$ cat config.mk
export PLATFORM = ihp-sg13g2
export DESIGN_NAME = fb_page_scanout_flat
export DESIGN_NICKNAME = d
export VERILOG_FILES = /design/src/rtl/fb_page_scanout_if.sv /design/src/rtl/fb_page_scanout.sv /design/src/flat_wrapper.sv
export SDC_FILE = /design/constraint.sdc
export NUM_CORES = 1
export LEC_CHECK = 0
export ABC_AREA = 1
export BUFFER_PORTS_ARGS = -buffer_cell sg13g2_buf_2
export CAP_MARGIN = 30
export CORE_AREA = 17 17 81 116
export CTS_BUF_LIST = sg13g2_buf_4 sg13g2_buf_8
export DETAILED_ROUTE_END_ITERATION = 16
export DIE_AREA = 0 0 98 133
export PLACE_DENSITY = 0.76
export SYNTH_ARGS = -nofsm -noshare
export SYNTH_HDL_FRONTEND = slang
export SYNTH_SLANG_ARGS = --single-unit
$ cat constraint.sdc
create_clock -name clk -period 1.3 [get_ports clk]
set_clock_uncertainty 0.1 [all_clocks]
set_input_delay 0.065 -clock clk [delete_from_list [all_inputs] [get_ports clk]]
set_output_delay 0.065 -clock clk [all_outputs]
set_load 0.02 [all_outputs]
$ cat src/rtl/fb_page_scanout_if.sv
// Framebuffer read port and page-format output stream, bundled as one interface.
// The master side is the scanout engine; the slave side is the framebuffer plus
// the downstream consumer.
interface fb_page_scanout_if;
  logic       fb_re;
  logic       fb_r_mode;
  logic [7:0] fb_r_xpos;
  logic [7:0] fb_r_ypos;
  logic       fb_r_data_valid;
  logic [7:0] fb_dout;

  logic       out_valid;
  logic       out_ready;
  logic [7:0] out_data;
  logic       out_page_start;
  logic       out_last;

  modport master (
    output fb_re, fb_r_mode, fb_r_xpos, fb_r_ypos,
    input  fb_r_data_valid, fb_dout,
    output out_valid, out_data, out_page_start, out_last,
    input  out_ready
  );

  modport slave (
    input  fb_re, fb_r_mode, fb_r_xpos, fb_r_ypos,
    output fb_r_data_valid, fb_dout,
    input  out_valid, out_data, out_page_start, out_last,
    output out_ready
  );
endinterface

$ cat src/rtl/fb_page_scanout.sv
// Page-order framebuffer scanout: reads the framebuffer one 8-pixel column byte
// at a time (pages outer, columns inner) and forwards each byte unmodified on a
// valid/ready stream, marking page starts and the final byte of the frame.
module fb_page_scanout #(
  parameter int H_PIXELS = 128,
  parameter int V_PIXELS = 64
) (
  input  logic clk,
  input  logic rst_n,
  input  logic start,
  input  logic cont,
  input  logic fb_ready,
  output logic busy,
  output logic frame_done,
  output logic frame_abort,
  fb_page_scanout_if.master bus
);

  localparam int PAGES = V_PIXELS / 8;
  localparam int CW    = (H_PIXELS > 1) ? $clog2(H_PIXELS) : 1;
  localparam int PW    = (PAGES > 1) ? $clog2(PAGES) : 1;
  localparam logic [CW-1:0] LAST_COL  = CW'(H_PIXELS - 1);
  localparam logic [PW-1:0] LAST_PAGE = PW'(PAGES - 1);

  typedef enum logic [1:0] {IDLE, REQ, SEND} state_t;

  state_t        state;
  logic [CW-1:0] column;
  logic [PW-1:0] page;
  logic          fb_re;
  logic [7:0]    xpos;
  logic [7:0]    ypos;
  logic          out_valid;
  logic [7:0]    out_data;
  logic          out_page_start;
  logic          out_last;

  logic          at_last_col;
  logic          at_last_page;
  logic [CW-1:0] next_column;
  logic [PW-1:0] next_page;

  // Row address of a page: page*8, widened before truncation so it cannot wrap.
  function automatic logic [7:0] page_row(input logic [PW-1:0] p);
    return 8'({p, 3'b000});
  endfunction

  assign at_last_col  = (column == LAST_COL);
  assign at_last_page = (page == LAST_PAGE);

  // Next scan position: column wraps to 0 at the end of a page and bumps the page.
  always_comb begin
    next_column = column + CW'(1);
    next_page   = page;
    if (at_last_col) begin
      next_column = '0;
      next_page   = page + PW'(1);
    end
  end

  // Scan state machine; all outputs registered, loss of the framebuffer abandons the frame.
  always_ff @(posedge clk or negedge rst_n) begin
    if (!rst_n) begin
      state          <= IDLE;
      column         <= '0;
      page           <= '0;
      fb_re          <= 1'b0;
      xpos           <= 8'd0;
      ypos           <= 8'd0;
      out_valid      <= 1'b0;
      out_data       <= 8'd0;
      out_page_start <= 1'b0;
      out_last       <= 1'b0;
      frame_done     <= 1'b0;
      frame_abort    <= 1'b0;
    end else begin
      frame_done  <= 1'b0;
      frame_abort <= 1'b0;
      case (state)
        IDLE: begin
          if (start && fb_ready) begin
            state  <= REQ;
            column <= '0;
            page   <= '0;
            xpos   <= 8'd0;
            ypos   <= 8'd0;
            fb_re  <= 1'b1;
          end
        end
        REQ: begin
          if (!fb_ready) begin
            state          <= IDLE;
            fb_re          <= 1'b0;
            out_valid      <= 1'b0;
            out_page_start <= 1'b0;
            out_last       <= 1'b0;
            frame_abort    <= 1'b1;
          end else if (bus.fb_r_data_valid) begin
            state          <= SEND;
            fb_re          <= 1'b0;
            out_valid      <= 1'b1;
            out_data       <= bus.fb_dout;
            out_page_start <= (column == '0);
            out_last       <= at_last_col && at_last_page;
          end
        end
        SEND: begin
          if (!fb_ready) begin
            state          <= IDLE;
            fb_re          <= 1'b0;
            out_valid      <= 1'b0;
            out_page_start <= 1'b0;
            out_last       <= 1'b0;
            frame_abort    <= 1'b1;
          end else if (out_valid && bus.out_ready) begin
            out_valid      <= 1'b0;
            out_page_start <= 1'b0;
            out_last       <= 1'b0;
            if (out_last) begin
              frame_done <= 1'b1;
              column     <= '0;
              page       <= '0;
              xpos       <= 8'd0;
              ypos       <= 8'd0;
              if (cont) begin
                state <= REQ;
                fb_re <= 1'b1;
              end else begin
                state <= IDLE;
              end
            end else begin
              state  <= REQ;
              fb_re  <= 1'b1;
              column <= next_column;
              page   <= next_page;
              xpos   <= 8'(next_column);
              ypos   <= page_row(next_page);
            end
          end
        end
        default: state <= IDLE;
      endcase
    end
  end

  assign busy               = (state != IDLE);
  assign bus.fb_re          = fb_re;
  assign bus.fb_r_mode      = 1'b1;
  assign bus.fb_r_xpos      = xpos;
  assign bus.fb_r_ypos      = ypos;
  assign bus.out_valid      = out_valid;
  assign bus.out_data       = out_data;
  assign bus.out_page_start = out_page_start;
  assign bus.out_last       = out_last;

endmodule
$ cat src/flat_wrapper.sv
// flat-port wrapper written by rule: the top's interface ports become plain ports
module fb_page_scanout_flat 
#(
  parameter int H_PIXELS = 128,
  parameter int V_PIXELS = 64
)
  (clk, rst_n, start, cont, fb_ready, busy, frame_done, frame_abort, bus_fb_re, bus_fb_r_mode, bus_fb_r_xpos, bus_fb_r_ypos, bus_fb_r_data_valid, bus_fb_dout, bus_out_valid, bus_out_data, bus_out_page_start, bus_out_last, bus_out_ready);
  fb_page_scanout_if bus_i ();
  input  logic clk;
  input  logic rst_n;
  input  logic start;
  input  logic cont;
  input  logic fb_ready;
  output logic busy;
  output logic frame_done;
  output logic frame_abort;
  output wire logic [$bits(bus_i.fb_re)-1:0] bus_fb_re;
  output wire logic [$bits(bus_i.fb_r_mode)-1:0] bus_fb_r_mode;
  output wire logic [$bits(bus_i.fb_r_xpos)-1:0] bus_fb_r_xpos;
  output wire logic [$bits(bus_i.fb_r_ypos)-1:0] bus_fb_r_ypos;
  input wire logic [$bits(bus_i.fb_r_data_valid)-1:0] bus_fb_r_data_valid;
  input wire logic [$bits(bus_i.fb_dout)-1:0] bus_fb_dout;
  output wire logic [$bits(bus_i.out_valid)-1:0] bus_out_valid;
  output wire logic [$bits(bus_i.out_data)-1:0] bus_out_data;
  output wire logic [$bits(bus_i.out_page_start)-1:0] bus_out_page_start;
  output wire logic [$bits(bus_i.out_last)-1:0] bus_out_last;
  input wire logic [$bits(bus_i.out_ready)-1:0] bus_out_ready;
  assign bus_fb_re = bus_i.fb_re;
  assign bus_fb_r_mode = bus_i.fb_r_mode;
  assign bus_fb_r_xpos = bus_i.fb_r_xpos;
  assign bus_fb_r_ypos = bus_i.fb_r_ypos;
  assign bus_i.fb_r_data_valid = bus_fb_r_data_valid;
  assign bus_i.fb_dout = bus_fb_dout;
  assign bus_out_valid = bus_i.out_valid;
  assign bus_out_data = bus_i.out_data;
  assign bus_out_page_start = bus_i.out_page_start;
  assign bus_out_last = bus_i.out_last;
  assign bus_i.out_ready = bus_out_ready;
  fb_page_scanout #(.H_PIXELS(H_PIXELS), .V_PIXELS(V_PIXELS)) u_core (.clk(clk), .rst_n(rst_n), .start(start), .cont(cont), .fb_ready(fb_ready), .busy(busy), .frame_done(frame_done), .frame_abort(frame_abort), .bus(bus_i));
endmodule
Word level (Yosys, flattened, before mapping)
Index checks and enable logic that the tools add are counted.

word-level totals
  flip-flop bits (word level) = 42
  latch bits = 0
  RAM bits = 0
  bits in read-only memories = 0
  input bits = 15
  output and inout bits = 32
  word-level logic and storage cells = 93
  memories kept = 0

operators by class
  add/subtract/negate cells = 2
  multiply operators = 0
  divide/modulo/power cells = 0
  magnitude comparators = 0
  equal/unequal tests = 10
  shifts and indexed selects = 0
  multiplexer cells = 54
  bitwise logic cells = 0
  reductions and logical operators = 15

operator list
  cell                                                             count
  7-bit 2-to-1 mux                                                 6
  8-bit 2-to-1 mux                                                 5
  8-bit one-hot mux with 2 select lines                            2
  1-bit 2-to-1 mux                                                 23
  3-bit 2-to-1 mux                                                 5
  7-bit one-hot mux with 2 select lines                            1
  2-bit 2-to-1 mux                                                 5
  3-bit AND reduction                                              3
  7-bit by 1-bit adder with 7-bit output, second input constant    1
  7-bit == test, second input constant                             1
  7-bit zero test                                                  1
  6-bit 2-to-1 mux                                                 1
  1-bit one-hot mux with 2 select lines                            3
  2-bit one-hot mux with 3 select lines                            1
  3-bit one-hot mux with 2 select lines                            1
  2-bit nonzero test                                               3
  5-bit AND reduction                                              1
  2-bit by 1-bit != test with 1-bit output, second input constant  2
  4-bit != test, second input constant                             1
  4-bit AND reduction                                              1
  3-bit by 1-bit adder with 3-bit output, second input constant    1
  3-bit == test, second input constant                             1
  1-bit logical AND                                                3
  3-bit by 2-bit != test with 1-bit output, second input constant  1
  other kinds (8)                                                  8

Longest topological paths before layout
Gate-level depths: netlist (run 1).

  depth in word-level cells = 6
  depth in mapped cells = 9
  mapped depth without buffers = 8

Worst setup path before layout (run 1)
OpenSTA, ideal clock, no wires.

  kind = flip-flop to flip-flop
  from = register u_core.bus.fb_r_xpos[0] (netlist name)
  to = register u_core.page[0]
  library setup time = 0.120 ns
  arrival = 0.792 ns
  path slack = 0.287 ns
  stages on the path, launching flop included = 8
  path buffers = 0
  clock period less this slack = 1.013 ns
  cell sequence = dfrbpq_1 nand2_2 nor2_2 nand3_1 nor2b_1 nand2_2 nand3_1 nand2_1

RTL lines
  element               line                    source
  end signal, assigned  fb_page_scanout.sv:135  page <= next_page;
  end, declared         fb_page_scanout.sv:29   logic [PW-1:0] page;

Worst setup path in the final report (run 1)
  from = input port fb_ready
  to = register u_core.xpos[2] (netlist: u_core.bus.fb_r_xpos[2])

between the ends
  word-level cells in the longest chain between the ends = 3

RTL lines
  element                                                    line                    source
  start, declared                                            flat_wrapper.sv:13      input logic fb_ready;
  1-bit logical AND                                          fb_page_scanout.sv:81   if (start && fb_ready) begin
  2-bit by 1-bit != test with 1-bit output (no source line)  -
  4-bit AND reduction (no source line) (*)                   -
  end signal, assigned                                       fb_page_scanout.sv:136  xpos <= 8'(next_column);
  end, declared                                              fb_page_scanout.sv:31   logic [7:0] xpos;

Mark *: on every way between the ends. The rest lies on a longest branch, timed or not.
A chain may end at the register's enable or synchronous reset.

==> flow_summary.yaml, run 1 <==
worst_setup_path:
  reg2reg_slack_ns: 0.15
  worstPathRequired_ns: 1.27
  slowest_delay_ns: 0.35
  critPathTopFamily: "buffers and inverters"
  crit_buf_inv: 4
  r2r_cells: 6
  critPathKind: "primary input to flop"
  endpoint_kind: "flop"
  crit_fanout: 7
  cp-start-kind: "primary input"
  path_common_cell: "buf_2"
  cp.arrival_ns: 1.15
  crit_slowest_cell: "dlygate4sd3_1"
  critical_path.cell_chain: "dlygate4sd3_1 -> buf_2 -> nand3_1 -> nor2_2 -> inv_2 -> nand2_2 -> buf_2 -> a21oi_1 -> nor3_1"
  r2r-end: "u_core.bus.out_data[2]"
  r2r_start: "u_core.state[0]"
clock_network:
  clk_latency_ns: 0.20
  cts_buffers: 5
  cts_root_buffer: "buf_4"
  clock_path_buffers: 2
  cts_tree: "built"
  clkTransAtPathRegs_ns: 0.05
  ctsResizeCount: 0
  htreeDepth: 2
  postCtsSetupRepairBufs: 0
  cts_sinks: 26
global_route:
  first_global_vias: 1120
  antenna_found_initial: 0
  grt_start_max_net_pins: 9
  grt_pass1_wl_um: 7190
  grt_overflow: 0
  track_usage_pct: 5.22
power:
  irDropWorstVdd_mv: 4.88
  finalPower_mw: 2.50
  p_int_mw: 1.86
  power.density_nw_per_um2: 848
  netSwitchingFraction_pct: 25.9
  power.switching_mw: 0.649
  cellLeakagePower_nw: 201
  combPwrFrac_pct: 27.8
  pwr-share-clk_pct: 12.7
  p_seq_share_pct: 59.5
synthesis:
  ys_top_cells_by_count: "dfrbpq_1 (26), nand2_1 (18), nor2_1 (18)"
  ys.flop_type: "dfrbpq_1"
  ys_warn_count: 1
  ys_types: 24
  synth_area_leaders: "dfrbpq_1 (54%), mux2_1 (6.1%), nand2_1 (5.5%), nor2_1 (5.5%), nand3_1 (5.0%)"
  ys_ff_latch: 26
  synth.largest_area_cell: "dfrbpq_1"
  ys_seq_area_share_pct: 53.6
  netlist_area_um2: 2380
  syn_avg_cell_area_um2: 16.3
  synthCells: 146
  yosysMostFrequentCell: "dfrbpq_1"
  yosys.area.top_type_share_pct: 53.6
sta:
  fin_tns_setup_ns: 0
  maxSlewViolCount: 0
  final-hold-violation-count: 0
  worstMarginPinSlew_ns: 0.251
  holdWs_ns: 0.0214
  rsz0062_at_grt: "false"
  period_needed_ns: 1.18
  drv_fanout: 0
  max_freq_mhz: 850
  setup_viol: 0
  slew-limit-headroom_pct: 90.0
  fin_crit_sh_pct: 90.5
drt:
  drt_iter0_drc: 57
  wire_per_inst_um: 22.8
  metal4_length_um: 82
  vias: 1078
  drc: 0
  drtAntennaViolNets: 0
  route.metal3.wl_um: 1900
  routed_via_density: 5.31
  wl_um: 4630
  metal2_length_um: 2650
  drt_pass1_iterations: 4
final_layout:
  final_area_um2: 2950
  multiInputGateArea_um2: 916
  final_util_pct: 49.3
  diodes: 0
  nNetsFinal: 218
  drive_above_1_share_pct: 27.6
  regArea_um2: 1270
  nFillCells: 367
  area_growth_pct: 24.4
floorplan:
  fp.coreArea_um2: 5990
  rows: 25
  nWellTaps: 0
  die_w_um: 98
  die_h_um: 133
  ios: 47
  start_util_pct: 39.7
  die_area_um2: 13000
min_path:
  min_delay_worst_endpoint: "u_core.state[0]"
  hold_depth: 3
  worst_hold_path_type: "primary input to flop"
  hp-start: "bus_fb_r_data_valid"
place:
  gp_routability_congestion: 0.508
  hpwl_um: 3700
  dpl-instance-area_um2: 2710
  port-buffer-count: 39
status:
  outcome: "finished, final reports clean"
flow_run:
  drv_cap: 0
-- layout make-up --
class / instances / share of cell area [%]
repair buffers: 54 / 18.9
multi-input cells: 97 / 31.0
inverters: 12 / 2.46
tie cells: 7 / 1.72
flip-flops and latches: 26 / 43.1
clock buffers: 5 / 2.46
clock inverters: 2 / 0.369
-- cells in the final DEF (no fill, tap or decap), types with 2 or more instances in the layout --
cell           instances
buf_2                 41
dfrbpq_1              26
nor2_1                18
nand2_1               18
nand3_1               13
inv_1                 12
dlygate4sd3_1         10
nor2b_1                8
mux2_1                 8
nor3_1                 6
tielo                  6
a21oi_1                5
buf_4                  5
nand2_2                4
nand2b_1               4
o21ai_1                4
buf_1                  3
nor2_2                 2
nor2b_2                2
a21o_1                 2
-- through the flow --
stage	setup slack [ns]	std cells
6_report	0.124	203
5_1_grt	0.00556	203
4_1_cts	0.123	203
3_5_place_dp	0.152	186
3_3_place_gp	0.169	186
2_1_floorplan	0.287	151
-- worst register-to-register path, stage delays in order (launching register included) --
cell and delay, ns:
dfrbpq_1 0.23, inv_4 0.04, nor2_1 0.08, nand2_1 0.09, nor2b_2 0.13, buf_2 0.19
mux2_1 0.19
-- worst max path at each step --
stage	startpoint	endpoint	slack, ns	cells after the start
final	fb_ready	u_core.bus.fb_r_xpos[2]	0.12	9
after global placement	u_core.state[0]	u_core.bus.out_data[3]	0.17	6
after CTS	fb_ready	u_core.bus.fb_r_xpos[2]	0.12	9
after floorplan	u_core.bus.fb_r_xpos[0]	u_core.page[0]	0.29	7
after detailed placement	u_core.state[0]	u_core.bus.out_data[3]	0.15	6
after global routing	fb_ready	u_core.page[1]	0.006	9
-- cells by family (layout without fill, tap and decap cells) --
| family | Yosys count | count (layout) | share of synthesized area (%) |
|---|---|---|---|
| simple gates | 78 | 78 | 28.0 |
| mux | 8 | 8 | 6.11 |
| compound gates | 11 | 11 | 4.51 |
| flops | 26 | 26 | 53.6 |
| other cells | 2 | 7 | 0.611 |
| buf+inv | 21 | 73 | 7.18 |
-- power by group through the flow --
stage                     logic, mW  clock network [mW]  registers [mW]
after floorplan               0.327                   0            1.61
after global placement        0.683                   0            1.50
after detailed placement      0.687                   0            1.51
after CTS                     0.709               0.329            1.49
after global routing          0.767               0.360            1.51
final                         0.695               0.319            1.49
-- metal layers --
layer   GRT usage (%)  part of all wire (%)
Metal5              0                     0
Metal3           7.77                    41
Metal4              0                   1.8
Metal2           13.8                    57
-- flip-flops by register name, summed over array words and instances, names as in the netlist --
signal / cells
u_core.bus.out_page_start: 1
u_core.frame_done: 1
u_core.bus.fb_r_xpos: 7
u_core.state: 2
u_core.bus.out_data: 8
u_core.bus.fb_re: 1
u_core.frame_abort: 1
u_core.bus.out_valid: 1
u_core.bus.out_last: 1
u_core.page: 3
-- repair_timing --
action / 4_1_cts / 5_1_grt
endpoints found under the hold margin: 11 / 0
setup endpoints to repair: 0 / 2
hold buffers: 10 / 0
No activity file was read; power rests on OpenSTA's default activity.
==> run 2, diff against run 1 <==
--- a/config.mk
+++ b/config.mk
@@ -8,11 +8,11 @@
 export ABC_AREA = 1
 export BUFFER_PORTS_ARGS = -buffer_cell sg13g2_buf_2
 export CAP_MARGIN = 30
-export CORE_AREA = 17 17 81 116
-export CTS_BUF_LIST = sg13g2_buf_4 sg13g2_buf_8
+export CORE_AREA = 17 17 87 90
+export CTS_BUF_LIST = sg13g2_buf_16
 export DETAILED_ROUTE_END_ITERATION = 16
-export DIE_AREA = 0 0 98 133
-export PLACE_DENSITY = 0.76
+export DIE_AREA = 0 0 104 107
+export PLACE_DENSITY = 0.9
 export SYNTH_ARGS = -nofsm -noshare
 export SYNTH_HDL_FRONTEND = slang
 export SYNTH_SLANG_ARGS = --single-unit
==> flow_summary.yaml, run 2 (synthesis results as in run 1) <==
drt:
  metal4_length_um: 39
  vias: 1066
  metal2_length_um: 2400
  wire_per_inst_um: 22.8
  route.metal3.wl_um: 2050
  routed_via_density: 5.41
  drt_pass1_iterations: 4
  drc: 0
  drt_iter0_drc: 49
  drtAntennaViolNets: 0
  wl_um: 4490
global_route:
  grt_start_max_net_pins: 9
  grt_overflow: 0
  antenna_found_initial: 0
  grt_pass1_wl_um: 7020
  track_usage_pct: 5.91
  first_global_vias: 1113
worst_setup_path:
  cp.arrival_ns: 1.20
  critPathKind: "primary input to flop"
  worstPathRequired_ns: 1.22
  r2r_cells: 6
  r2r_start: "u_core.state[0]"
  crit_fanout: 6
  critPathLaunch: "fb_ready"
  r2r-end: "u_core.bus.out_data[6]"
  endpoint_kind: "flop"
  reg2reg_slack_ns: 0.14
  cp-start-kind: "primary input"
  endpoint: "u_core.state[0]"
flow_run:
  drv_cap: 0
sta:
  finalWorstSetupSlack_ns: 0.0193
  period_needed_ns: 1.28
  final-hold-violation-count: 0
  holdWs_ns: 0.0230
  worstMarginPinSlew_ns: 0.230
  setup_viol: 0
  slew-limit-headroom_pct: 90.8
  maxSlewViolCount: 0
  fin_tns_setup_ns: 0
  fin_crit_sh_pct: 98.5
  drv_fanout: 0
  max_freq_mhz: 781
place:
  pre_cts_slack_ns: 0.150
  gp_routability_congestion: 0.507
  dpl-instance-area_um2: 2710
  hpwl_um: 3630
  port-buffer-count: 39
floorplan:
  start_util_pct: 50.2
  die_area_um2: 11100
  die_h_um: 107
  ios: 47
  die_w_um: 104
  rows: 18
  fp.coreArea_um2: 4740
  nWellTaps: 0
power:
  power.density_nw_per_um2: 999
  irDropWorstVdd_mv: 5.99
  cellLeakagePower_nw: 125
clock_network:
  cts_tree: "built"
  clkTransAtPathRegs_ns: 0.02
  clk_latency_ns: 0.13
  clock_path_buffers: 2
  cts_root_buffer: "buf_16"
  htreeDepth: 2
  cts_sinks: 26
  cts_buffers: 5
final_layout:
  diodes: 0
  nNetsFinal: 212
  largest_reg_flops: 8
  mostFrequentLayoutCell: "buf_2"
  drive_above_1_share_pct: 29.9
  top_register: "u_core.bus.out_data"
  area_growth_pct: 26.1
  final_area_um2: 3000
  final_cell_mix: "buf_2 (41), dfrbpq_1 (26), nor2_1 (17), nand2_1 (17), nand3_1 (13)"
  final_util_pct: 63.3
min_path:
  worst_hold_path_type: "primary input to flop"
status:
  outcome: "finished, final reports clean"
[run 2: how the worst min path moves through the flow]
stage	startpoint	slack [ns]	endpoint	cells past startpoint
2_1_floorplan	fb_ready	0.02	u_core.frame_abort	1
3_3_place_gp	fb_ready	0.13	u_core.frame_abort	2
3_5_place_dp	fb_ready	0.13	u_core.frame_abort	2
4_1_cts	bus_fb_dout[2]	0.02	u_core.bus.out_data[2]	2
5_1_grt	bus_fb_dout[2]	0.01	u_core.bus.out_data[2]	2
6_report	bus_fb_dout[7]	0.02	u_core.bus.out_data[7]	2
[run 2: through the flow]
step | std cells | power [mW]
after floorplan | 151 | 1.94
after global placement | 186 | 2.17
after detailed placement | 186 | 2.19
after CTS | 194 | 3.00
after global routing | 197 | 3.12
final | 197 | 2.99
[run 2: final cells by class]
cell class | count | area, um^2
inverter | 12 | 72.6
sequential | 26 | 1270
multi-input combinational | 97 | 929
fill | 254 | 1740
timing repair buffer | 48 | 432
clock buffer | 5 | 227
tie | 7 | 50.8
clock inverter | 2 | 10.9
[run 2: what timing repair did]
item	CTS	global route
hold endpoints to repair	1	0
setup buffers	0	3
hold buffers	1	0
setup endpoints to repair	0	9
resized for setup	0	4
[run 2: worst max-delay path, cell delays in order]
cell,delay (ns)
dlygate4sd3_1,0.34
buf_2,0.10
nand3_1,0.14
buf_1,0.12
buf_1,0.07
nor2b_1,0.10
nor2_2,0.08
nand2_1,0.04
nor2_1,0.04
or2_1,0.10
[run 2: routing by layer]
metal	track usage, %	up-vias	share of wire (%)
Metal2	15.4	475	53
Metal5	0	-	0
Metal3	9.15	8	46
Metal4	0	0	0.87
Metal1	-	583	-
[run 2: power breakdown]
part	internal [mW]	switching, mW
Sequential	1.40	0.0941
Combinational	0.308	0.392
Clock	0.565	0.231
Total	2.28	0.717
